===== src/rtl/fpga_cfg_pkg.sv =====
// Shared definitions for the FPGA configuration-chain loader.
//   BYTE_W      : width of the bitstream and readback byte streams.
//   cfg_state_e : loader FSM states.
package fpga_cfg_pkg;

  localparam int BYTE_W = 8;

  typedef enum logic [2:0] {
    ST_IDLE,
    ST_FETCH,
    ST_SHIFT,
    ST_FLUSH,
    ST_DONE
  } cfg_state_e;

endpackage


===== src/rtl/ccff_rb_packer.sv =====
// Readback byte assembler: collects serial bits MSB first into a byte and
// presents it on a valid/ready interface. A flush marks the last bit of the
// chain so that a partial byte is emitted, zero-padded in its LSBs.
// Ports:
//   clk_i, rst_i    : clock, synchronous active-high reset
//   clr_i           : synchronous clear (load aborted)
//   bit_i/bit_vld_i : serial input bit and its qualifier
//   flush_i         : with bit_vld_i, this bit closes the current byte
//   rb_valid_o/rb_ready_i/rb_data_o : byte output stream
module ccff_rb_packer
  import fpga_cfg_pkg::*;
(
  input  logic              clk_i,
  input  logic              rst_i,
  input  logic              clr_i,
  input  logic              bit_i,
  input  logic              bit_vld_i,
  input  logic              flush_i,
  input  logic              rb_ready_i,
  output logic              rb_valid_o,
  output logic [BYTE_W-1:0] rb_data_o
);

  logic [BYTE_W-1:0] acc_q, acc_d, acc_next;
  logic [BYTE_W-1:0] data_q, data_d;
  logic [2:0]        cnt_q, cnt_d;
  logic              vld_q, vld_d;

  always_comb begin
    acc_d    = acc_q;
    cnt_d    = cnt_q;
    vld_d    = vld_q;
    data_d   = data_q;
    acc_next = {acc_q[BYTE_W-2:0], bit_i};
    if (vld_q && rb_ready_i) begin
      vld_d = 1'b0;
    end
    // A completing bit can coincide with the handshake of the previous byte;
    // the new byte wins so nothing is lost.
    if (bit_vld_i) begin
      if (cnt_q == 3'd7 || flush_i) begin
        data_d = acc_next << (3'd7 - cnt_q);
        vld_d  = 1'b1;
        acc_d  = '0;
        cnt_d  = '0;
      end else begin
        acc_d = acc_next;
        cnt_d = cnt_q + 3'd1;
      end
    end
  end

  always_ff @(posedge clk_i) begin
    if (rst_i || clr_i) begin
      acc_q  <= '0;
      cnt_q  <= '0;
      vld_q  <= 1'b0;
      data_q <= '0;
    end else begin
      acc_q  <= acc_d;
      cnt_q  <= cnt_d;
      vld_q  <= vld_d;
      data_q <= data_d;
    end
  end

  assign rb_valid_o = vld_q;
  assign rb_data_o  = data_q;

endmodule


===== src/rtl/ccff_bitstream_loader.sv =====
// Loads a configuration bitstream into a downstream ccff scan chain.
// Bytes arrive on in_valid/in_ready/in_data and are shifted MSB first onto
// ccff_head; ccff_clk_en enables the external clock gate of the chain for
// exactly CHAIN_LEN edges per load. Old chain contents coming back on
// ccff_tail are optionally packed into bytes on rb_valid/rb_ready/rb_data.
// Ports:
//   prog_clk, pReset     : clock, synchronous active-high reset
//   cfg_start, cfg_abort : begin a load (IDLE only) / cancel a load
//   in_valid/in_ready/in_data : bitstream input stream
//   ccff_head, ccff_clk_en, ccff_tail : chain interface
//   rb_valid/rb_ready/rb_data : readback output stream
//   cfg_busy, cfg_done   : not-idle flag / completion pulse
module ccff_bitstream_loader
  import fpga_cfg_pkg::*;
#(
  parameter int CHAIN_LEN = 8,
  parameter int RB_EN     = 1
) (
  input  logic              prog_clk,
  input  logic              pReset,
  input  logic              cfg_start,
  input  logic              cfg_abort,
  input  logic              in_valid,
  output logic              in_ready,
  input  logic [BYTE_W-1:0] in_data,
  output logic              ccff_head,
  output logic              ccff_clk_en,
  input  logic              ccff_tail,
  output logic              rb_valid,
  input  logic              rb_ready,
  output logic [BYTE_W-1:0] rb_data,
  output logic              cfg_busy,
  output logic              cfg_done
);

  localparam int              CNT_W    = $clog2(CHAIN_LEN + 1);
  localparam logic [CNT_W-1:0] LAST_BIT = CNT_W'(CHAIN_LEN - 1);

  cfg_state_e        state_q, state_d;
  logic [BYTE_W-1:0] shreg_q, shreg_d;
  logic [CNT_W-1:0]  bit_cnt_q, bit_cnt_d;
  logic [2:0]        sub_cnt_q, sub_cnt_d;
  logic              stall, shift_en, last_bit, aborting, rb_vld_int;

  // Only a pending, unaccepted readback byte can hold the chain.
  assign stall    = (RB_EN != 0) && rb_vld_int && !rb_ready;
  assign last_bit = (bit_cnt_q == LAST_BIT);
  assign aborting = cfg_abort && (state_q != ST_IDLE);

  always_comb begin
    state_d     = state_q;
    shreg_d     = shreg_q;
    bit_cnt_d   = bit_cnt_q;
    sub_cnt_d   = sub_cnt_q;
    in_ready    = 1'b0;
    ccff_head   = 1'b0;
    ccff_clk_en = 1'b0;
    shift_en    = 1'b0;
    case (state_q)
      ST_IDLE: begin
        if (cfg_start && !cfg_abort) begin
          state_d   = ST_FETCH;
          bit_cnt_d = '0;
        end
      end
      ST_FETCH: begin
        in_ready = 1'b1;
        if (in_valid) begin
          shreg_d   = in_data;
          sub_cnt_d = '0;
          state_d   = ST_SHIFT;
        end
      end
      ST_SHIFT: begin
        ccff_head = shreg_q[BYTE_W-1];
        if (!stall) begin
          ccff_clk_en = 1'b1;
          shift_en    = 1'b1;
          bit_cnt_d   = bit_cnt_q + CNT_W'(1);
          shreg_d     = {shreg_q[BYTE_W-2:0], 1'b0};
          sub_cnt_d   = sub_cnt_q + 3'd1;
          // The chain length ends the load even mid-byte; leftover bits of
          // the final byte are simply dropped.
          if (last_bit) begin
            state_d = ST_FLUSH;
          end else if (sub_cnt_q == 3'd7) begin
            state_d = ST_FETCH;
          end
        end
      end
      ST_FLUSH: begin
        if (!rb_vld_int) begin
          state_d = ST_DONE;
        end
      end
      ST_DONE: begin
        state_d = ST_IDLE;
      end
      default: begin
        state_d = ST_IDLE;
      end
    endcase
    if (aborting) begin
      state_d     = ST_IDLE;
      ccff_clk_en = 1'b0;
      shift_en    = 1'b0;
    end
  end

  always_ff @(posedge prog_clk) begin
    if (pReset) begin
      state_q   <= ST_IDLE;
      bit_cnt_q <= '0;
      sub_cnt_q <= '0;
    end else begin
      state_q   <= state_d;
      bit_cnt_q <= bit_cnt_d;
      sub_cnt_q <= sub_cnt_d;
    end
  end

  // Byte shift register is pure data; ccff_head is masked outside SHIFT.
  always_ff @(posedge prog_clk) begin
    shreg_q <= shreg_d;
  end

  ccff_rb_packer u_rb_packer (
    .clk_i      (prog_clk),
    .rst_i      (pReset),
    .clr_i      (aborting),
    .bit_i      (ccff_tail),
    .bit_vld_i  (shift_en && (RB_EN != 0)),
    .flush_i    (last_bit),
    .rb_ready_i (rb_ready),
    .rb_valid_o (rb_vld_int),
    .rb_data_o  (rb_data)
  );

  assign rb_valid = rb_vld_int;
  assign cfg_busy = (state_q != ST_IDLE);
  assign cfg_done = (state_q == ST_DONE);

endmodule


===== config.mk =====
export PLATFORM = ihp-sg13g2
export DESIGN_NAME = ccff_bitstream_loader
export DESIGN_NICKNAME = d
export VERILOG_FILES = /design/src/rtl/fpga_cfg_pkg.sv /design/src/rtl/ccff_rb_packer.sv /design/src/rtl/ccff_bitstream_loader.sv
export SDC_FILE = /design/constraint.sdc
export NUM_CORES = 1
export LEC_CHECK = 0
export ABC_AREA = 1
export BUFFER_PORTS_ARGS = -buffer_cell sg13g2_buf_1
export CAP_MARGIN = 20
export CORE_MARGIN = 18
export CORE_UTILIZATION = 62
export CTS_CLUSTER_SIZE = 4
export DETAILED_ROUTE_END_ITERATION = 7
export PLACE_DENSITY = 0.87
export REMOVE_ABC_BUFFERS = 1
export SKIP_CTS_REPAIR_TIMING = 1
export SLEW_MARGIN = 20
export SYNTH_ARGS = -nofsm -noshare
export SYNTH_HDL_FRONTEND = slang
export SYNTH_SLANG_ARGS = --single-unit

===== constraint.sdc =====
create_clock -name prog_clk -period 2.6 [get_ports prog_clk]
set_input_delay 0 -clock prog_clk [delete_from_list [all_inputs] [get_ports prog_clk]]
set_output_delay 0 -clock prog_clk [all_outputs]
set_load 0.03 [all_outputs]

==> flow_summary.toml, run 1 <==
[status]
status = "completed"

[critical_path]
cp-start-kind = "register"
arrival_ps = 1540
path_delay_family = "simple AND/OR/NAND/NOR gates"
cp_cell_sequence = "nor2_2, nand2_2, inv_2, nand3_1, nor2_2, nand2_2, inv_1, nand3_1, nand2_1"
critical-path-max-stage-delay_ps = 260
worst-setup-path-type = "register to register"
worst_setup_path_end_kind = "register"
cp.required_ps = 2700
crit_fanout = 7
cp_slowest_cell = "nand3_1"
crit_buf_inv = 2

[clocking]
clkSlewWorstSetupHoldPaths_ps = 40
h-tree-depth = 3
clock_sinks = 37
cts_tree = "built"
clock_latency_ps = 220
root_buffer = "buf_4"
cts_buffers = 9
cts_buffer_depth = 2

[route]
wl_metal3_um = 2630
wl_um = 5690
topRoutingLayerUsed = "Metal4"
wl_per_cell_um = 16.8
via_per_inst = 5.31
initialDrtViolationCount = 101
wl_metal2_um = 2900
drc = 0
first_pass_iters = 4
wl_metal4_um = 160
drtAntennaViolNets = 0
via_count = 1799

[power]
p_sw_uw = 319
p_per_area_nw_per_um2 = 330
pwr-share-comb_pct = 17.2
p_int_uw = 1080
swShare_pct = 22.8
vdd_drop_max_uv = 3280
clock_power_share_pct = 18.3
power_frac_seq_pct = 64.6
leakagePower_uw = 0.0907

[yosys]
yosys.area_share.simple_pct = 28.3
synth_compound_area_share_pct = 14.7
synth-seq-cells = 37
yosysMostFrequentCell = "nand2_1"
synthXorXnorAreaFrac_pct = 0.402
synth.top_cells.by_area = "dfrbpq_1 (50%), nand2_1 (10%), a21oi_1 (7.3%), nor2_1 (6.0%), o21ai_1 (5.3%)"
synthMuxAreaShare_pct = 0
synth_top_area_cell = "dfrbpq_1"
yosysUniqueCellTypes = 20
synth_top_area_share_pct = 50.2
synth_area_per_cell_um2 = 13.8
yosysSeqAreaShare_pct = 50.2
syn_area_um2 = 3610
synth_commonest_cells = "nand2_1 (51), dfrbpq_1 (37), nor2_1 (30)"
synth_flop_cell = "dfrbpq_1"
yosys_warnings = 1
synthCells = 261
synth_comb_area_leader = "simple AND/OR/NAND/NOR gates"

[sta]
rsz0062_at_grt = "false"
fin_skew_ps = 6.48
relSlewSlack_pct = 88.4
drv_slew = 0
post-route-min-period_ps = 1440
finalHoldViolCount = 0
setup_viol = 0
max_freq_ghz = 0.695
holdWs_ps = 3.20
fin_tns_setup_ps = 0
drv_fanout = 0
worstMarginPinSlew_ps = 291
period_share_pct = 55.3

[floorplanning]
core_area_um2 = 5450
die_height_um = 112
rows = 19
die_area_um2 = 12600
die_w_um = 112
start_util_pct = 66.3
ioPinCount = 29
tapCellCount = 0

[final_layout]
final_nets = 353
drive_above_1_share_pct = 4.42
final.fill_count = 255
area_growth_pct = 17.6
final_cell_count_no_fill = 339
postLayoutCoreUtil_pct = 78.0
antenna_cells = 0

[place]
place_inst = 326
routabilityCongestion = 0.472
dp_hpwl_um = 4530
numPortBuffers = 28

[global_route]
grt_max_degree = 9
gr-usage-all-layers_pct = 6.87
grt_pass1_vias = 1842
grt_pass1_wl_um = 9760
antenna_found_initial = 0
overflow = 0

[job]
max_cap_violations = 0

[worst_hold_path]
hold_path.class = "input pin to register"
final cells by class:
cell class	count	area (um^2)	area share, %
Timing Repair Buffer	39	292	6.88
Tie cell	37	269	6.32
Clock buffer	9	131	3.08
Inverter	29	160	3.76
Sequential cell	37	1810	42.7
Multi-Input combinational cell	185	1570	36.9
Clock inverter	3	16.3	0.384
worst register-to-register path: stages, from the launching register on:
cell and delay [ps]:
dfrbpq_1 240, nor2_2 160, nand2_2 80, inv_2 70, nand3_1 260, nor2_2 220
nand2_2 110, inv_1 70, nand3_1 80, nand2_1 40
layer usage:
metal   GRT usage, %  up-vias
Metal3          11.3       33
Metal1             -      997
Metal2          16.9      769
Metal4             0        0
Metal5             0        -
registers in the layout, summed over array words and instances, names as in the netlist:
register and count:
bit_cnt_q 4, shreg_q 8, state_q 3, sub_cnt_q 3, u_rb_packer.acc_q 7, u_rb_packer.cnt_q 3, u_rb_packer.rb_data_o 8, u_rb_packer.rb_valid_o 1
stage by stage:
stage	total power [uW]	area (um^2)	setup WS [ps]
detailed placement	1150	4080	1170
CTS	1410	4230	1150
global route	1480	4250	985
finish	1400	4250	1160
floorplan	1080	3810	1030
global placement	1140	4080	1190
path summary, 6_finish.rpt:
path                                    startpoint                                     to  slack (ps)  cells after the start
max                        state_q[0]$_SDFFE_PP0P_  u_rb_packer.rb_data_o[5]$_SDFFE_PP0P_        1160                      9
min                                     in_data[1]                   shreg_q[1]$_DFFE_PP_           3                      3
max reg2reg                state_q[0]$_SDFFE_PP0P_  u_rb_packer.rb_data_o[5]$_SDFFE_PP0P_        1160                      9
min reg2reg  u_rb_packer.rb_data_o[3]$_SDFFE_PP0P_  u_rb_packer.rb_data_o[3]$_SDFFE_PP0P_         290                      2
cell families after synthesis:
group,after synthesis
compound gates,57
simple gates,127
buf+inv,38
flops,37
other cells,1
xor+xnor,1
cell usage in the layout, fill, tap and decap left out, drive strengths merged:
| cell type | count |
|---|---|
| inv | 32 |
| buf | 47 |
| nor2b | 2 |
| tiehi | 37 |
| o21ai | 21 |
| nand2b | 9 |
| xnor2 | 1 |
| dlygate4sd3 | 1 |
| nor3 | 9 |
| a21o | 1 |
| nand4 | 2 |
| nor2 | 33 |
| dfrbpq | 37 |
| a22oi | 6 |
| nand3b | 1 |
| nand2 | 53 |
| nand3 | 18 |
| a21oi | 29 |
power by group through the flow:
stage / Combinational (uW) / Clock, uW / Sequential, uW
after CTS: 240 / 266 / 904
after floorplan: 176 / 0 / 907
after detailed placement: 239 / 0 / 914
after global placement: 231 / 0 / 913
final: 241 / 256 / 904
after global routing: 280 / 289 / 909
Note: power is estimated with default switching activity, not from simulation.
==> run 2, diff against run 1 <==
Settings changed: CORE_UTILIZATION 62 to 57, PLACE_DENSITY 0.87 to 0.81.
Clock period 2.6 ns to 1.4 ns, I/O delays scaled along.
==> flow_summary.toml, run 2 (synthesis results as in run 1) <==
[status]
status = "completed"

[clocking]
cts_buffer_depth = 2
h-tree-depth = 3
cts_buffers = 9
clock_sinks = 37
clkSlewWorstSetupHoldPaths_ps = 40
root_buffer = "buf_4"
clock_latency_ps = 220
cts_tree = "built"

[power]
clock_power_share_pct = 18.3
power_frac_seq_pct = 63.7
leakagePower_uw = 0.118
p_per_area_nw_per_um2 = 612
vdd_drop_max_uv = 4910
pwr-share-comb_pct = 18.0
swShare_pct = 23.4
p_int_uw = 2020
p_sw_uw = 616

[critical_path]
path_delay_family = "simple AND/OR/NAND/NOR gates"
cp.depth = 9
critical-path-max-stage-delay_ps = 240
cp_cell_sequence = "nor2_2, nand2_2, inv_2, nand3_1, nor2_2, nand2_2, inv_1, nand3_1, nand2_1"
cp-start-kind = "register"
crit_fanout = 7
crit_buf_inv = 2
worst_setup_path_end_kind = "register"
worst-setup-path-type = "register to register"
arrival_ps = 1330
r2r_cells = 9
cp.required_ps = 1510
cp_slowest_cell = "dfrbpq_1"

[floorplanning]
die_w_um = 116
ioPinCount = 29
die_area_um2 = 13400
start_util_pct = 60.3
die_height_um = 116
core_area_um2 = 5990
tapCellCount = 0
rows = 20

[sta]
drv_fanout = 0
fin_tns_setup_ps = 0
fin_skew_ps = 3.83
max_freq_ghz = 0.815
rsz0062_at_grt = "false"
period_share_pct = 87.6
setup_viol = 0
worstMarginPinSlew_ps = 237
post-route-min-period_ps = 1230
relSlewSlack_pct = 90.5
drv_slew = 0
finalHoldViolCount = 0

[final_layout]
antenna_cells = 0
layout_common_cells = "nand2_1 (51), buf_1 (44), dfrbpq_1 (37), tiehi (37), inv_1 (31)"
final_nets = 360
final.fill_count = 308
drive_above_1_share_pct = 4.34
final_common_cell = "nand2_1"
postLayoutCoreUtil_pct = 71.9
area_growth_pct = 19.2

[job]
max_cap_violations = 0

[place]
dp_hpwl_um = 4760
numPortBuffers = 28
routabilityCongestion = 0.472

[global_route]
grt_pass1_vias = 1864
grt-busiest-layer = "Metal2"
grt_pass1_wl_um = 10100
metal4_usage_pct = 0
grt_util_metal3_pct = 10.9
overflow = 0
antenna_found_initial = 0
grt_max_degree = 9
metal2_usage_pct = 16.2
gr-usage-all-layers_pct = 6.63

[worst_hold_path]
worstHoldPathCells = 2
hold_path.class = "input pin to register"

[route]
via_count = 1830
initialDrtViolationCount = 73
drc = 0
wl_metal3_um = 2780
wl_um = 6070
drtAntennaViolNets = 0
wl_per_cell_um = 17.5
first_pass_iters = 4
wl_metal2_um = 3130
via_per_inst = 5.29
wl_metal4_um = 151
-- run 2: changes by cell type in the layout (fill, tap and decap cells not counted), sizes merged --
cell and delta:
buf +6, dlygate4sd3 +1
-- run 2: worst reg2reg max path, stage delays in order (launching register included) --
cell,delay [ps]
dfrbpq_1,240
nor2_2,90
nand2_2,60
inv_2,40
nand3_1,200
nor2_2,210
nand2_2,90
inv_1,70
nand3_1,70
nand2_1,40
-- run 2: metal layers --
layer | vias to the layer above | share of wire [%]
Metal1 | 1013 | -
Metal2 | 777 | 52
Metal3 | 40 | 46
Metal4 | 0 | 2.5
Metal5 | - | 0
-- run 2: power groups by stage --
stage | Combinational, uW | Clock (uW) | Sequential (uW)
4_1_cts | 471 | 501 | 1680
2_1_floorplan | 326 | 0 | 1680
3_5_place_dp | 467 | 0 | 1700
5_1_grt | 545 | 542 | 1690
6_report | 474 | 483 | 1680
3_3_place_gp | 453 | 0 | 1690
-- run 2: per-stage QoR --
step / hold WS (ps) / total power, uW / instance area (um^2) / instances / setup WS (ps)
global route: 8.75 / 2780 / 4310 / 346 / 66.2
detailed placement: 189 / 2160 / 4130 / 332 / 179
global placement: 168 / 2150 / 4130 / 332 / 251
finish: 13.3 / 2640 / 4310 / 346 / 174
floorplan: 52.7 / 2010 / 3810 / 288 / -168
CTS: -50.4 / 2650 / 4270 / 344 / 160
-- run 2: final timing paths --
path	startpoint	endpoint	slack [ps]
worst max-delay path	state_q[0]$_SDFFE_PP0P_	u_rb_packer.rb_data_o[5]$_SDFFE_PP0P_	170
worst min-delay path	pReset	bit_cnt_q[3]$_SDFFE_PP0P_	10
worst max register to register	state_q[0]$_SDFFE_PP0P_	u_rb_packer.rb_data_o[5]$_SDFFE_PP0P_	170
worst min register to register	u_rb_packer.rb_data_o[4]$_SDFFE_PP0P_	u_rb_packer.rb_data_o[4]$_SDFFE_PP0P_	290
-- run 2: cell type report --
type / count / area [um^2] / area share (%)
multi-input cells: 185 / 1570 / 36.4
inverters: 29 / 160 / 3.71
clock buffers: 9 / 131 / 3.03
tie cells: 37 / 269 / 6.23
clock inverters: 3 / 16.3 / 0.379
flip-flops and latches: 37 / 1810 / 42.1
repair buffers: 46 / 352 / 8.17
==> run 3, diff against run 2 <==
Settings changed: CTS_BUF_LIST set to sg13g2_buf_16, PLACE_DENSITY 0.81 to 0.88.
==> flow_summary.toml, run 3 (synthesis results as in run 1) <==
[floorplanning]
die_w_um = 116
core_area_um2 = 5990
tapCellCount = 0
die_area_um2 = 13400
start_util_pct = 60.3
ioPinCount = 29
die_height_um = 116
rows = 20

[power]
vdd_drop_max_uv = 7710
leakagePower_uw = 0.114
finalPower_uw = 3440
p_per_area_nw_per_um2 = 754

[sta]
max_freq_ghz = 0.788
drv_fanout = 0
post-route-min-period_ps = 1270
fin_tns_setup_ps = 0
setup_viol = 0
finalHoldViolCount = 0
period_share_pct = 90.6
drv_slew = 0
relSlewSlack_pct = 90.2
worstMarginPinSlew_ps = 247
fin_skew_ps = 2.75

[final_layout]
seq_area_um2 = 1810
antenna_cells = 0
postLayoutCellArea_um2 = 4560
area_growth_pct = 26.3
multi_input_area_um2 = 1570
postLayoutCoreUtil_pct = 76.2
final_nets = 358
final.fill_count = 284
layout_common_cells = "nand2_1 (51), buf_1 (42), dfrbpq_1 (37), tiehi (37), inv_1 (31)"
final_common_cell = "nand2_1"
drive_above_1_share_pct = 4.94
final_cell_count_no_fill = 344

[critical_path]
arrival_ps = 1310
worstSetupStartpoint = "state_q[0]$_SDFFE_PP0P_"
cp-start-kind = "register"
worst-setup-path-type = "register to register"
worst_setup_path_end_kind = "register"
path_delay_family = "simple AND/OR/NAND/NOR gates"
r2r_start = "state_q[0]$_SDFFE_PP0P_"
cp_slowest_cell = "dfrbpq_1"
critical-path-max-stage-delay_ps = 230
crit_fanout = 7
cp_cell_sequence = "nor2_2, nand2_2, inv_2, nand3_1, buf_4, nor2_2, buf_1, nand2_1, nor2_1, nor2_1"
crit_buf_inv = 3
cp.required_ps = 1440

[clocking]
clkSlewWorstSetupHoldPaths_ps = 20
cts_tree = "built"
cts_buffer_depth = 2
root_buffer = "buf_16"
cts_buffers = 9
clock_sinks = 37
clock_latency_ps = 160
h-tree-depth = 3

[worst_hold_path]
hold_path.class = "input pin to register"
min-delay-start = "in_data[0]"

[route]
first_pass_iters = 4
drtAntennaViolNets = 0
initialDrtViolationCount = 166
wl_um = 6320
wl_metal3_um = 2580
wl_per_cell_um = 18.4
wl_metal2_um = 3450
drc = 0
topRoutingLayerUsed = "Metal5"
via_per_inst = 5.41
via_count = 1861
wl_metal4_um = 272

[place]
dp_hpwl_um = 4890
place_inst = 329
numPortBuffers = 28
routabilityCongestion = 0.472
place_area_um2 = 4110

[status]
status = "completed"

[global_route]
gr-usage-all-layers_pct = 6.75
overflow = 0
antenna_found_initial = 0
grt_max_degree = 9
grt_pass1_wl_um = 10500
grt_pass1_vias = 1843

[job]
max_cap_violations = 0
[run 3: worst min-delay path, delay by kind of cell]
kind	cells	cell delay [ps]
buffers and inverters	1	50
AND/OR/NAND/NOR	1	50
AO/OA/AOI/OAI	1	50
[run 3: final timing paths]
path | endpoint | slack, ps | depth (start not counted)
min reg2reg | u_rb_packer.rb_data_o[1]$_SDFFE_PP0P_ | 280 | 2
min | shreg_q[0]$_SDFFCE_PP0P_ | 30 | 3
max | u_rb_packer.rb_data_o[6]$_SDFFE_PP0P_ | 130 | 10
max reg2reg | u_rb_packer.rb_data_o[6]$_SDFFE_PP0P_ | 130 | 10
[run 3: where the power goes]
group,internal [uW],switching (uW),total [uW]
sequential,1630,60.1,1690
clock,938,343,1280
combinational,151,319,470
total,2720,722,3440
[run 3: cell type report]
type	instances	share of cell area, %
inverters	29	3.50
clock inverters	3	0.358
flip-flops and latches	37	39.7
clock buffers	9	8.95
repair buffers	44	7.20
tie cells	37	5.89
multi-input cells	185	34.4
[run 3: layer usage]
metal / GRT usage [%] / up-vias
Metal1: - / 1006
Metal2: 18.4 / 786
Metal3: 9.76 / 67
Metal4: 0 / 2
Metal5: 0 / -
[run 3: stage by stage]
| step | setup WS (ps) | hold slack (ps) |
|---|---|---|
| 6_report | 131 | 33.8 |
| 5_1_grt | -5.73 | 34.0 |
| 2_1_floorplan | -168 | 52.7 |
| 3_5_place_dp | 96.4 | 200 |
| 4_1_cts | 107 | 26.0 |
| 3_3_place_gp | 193 | 178 |
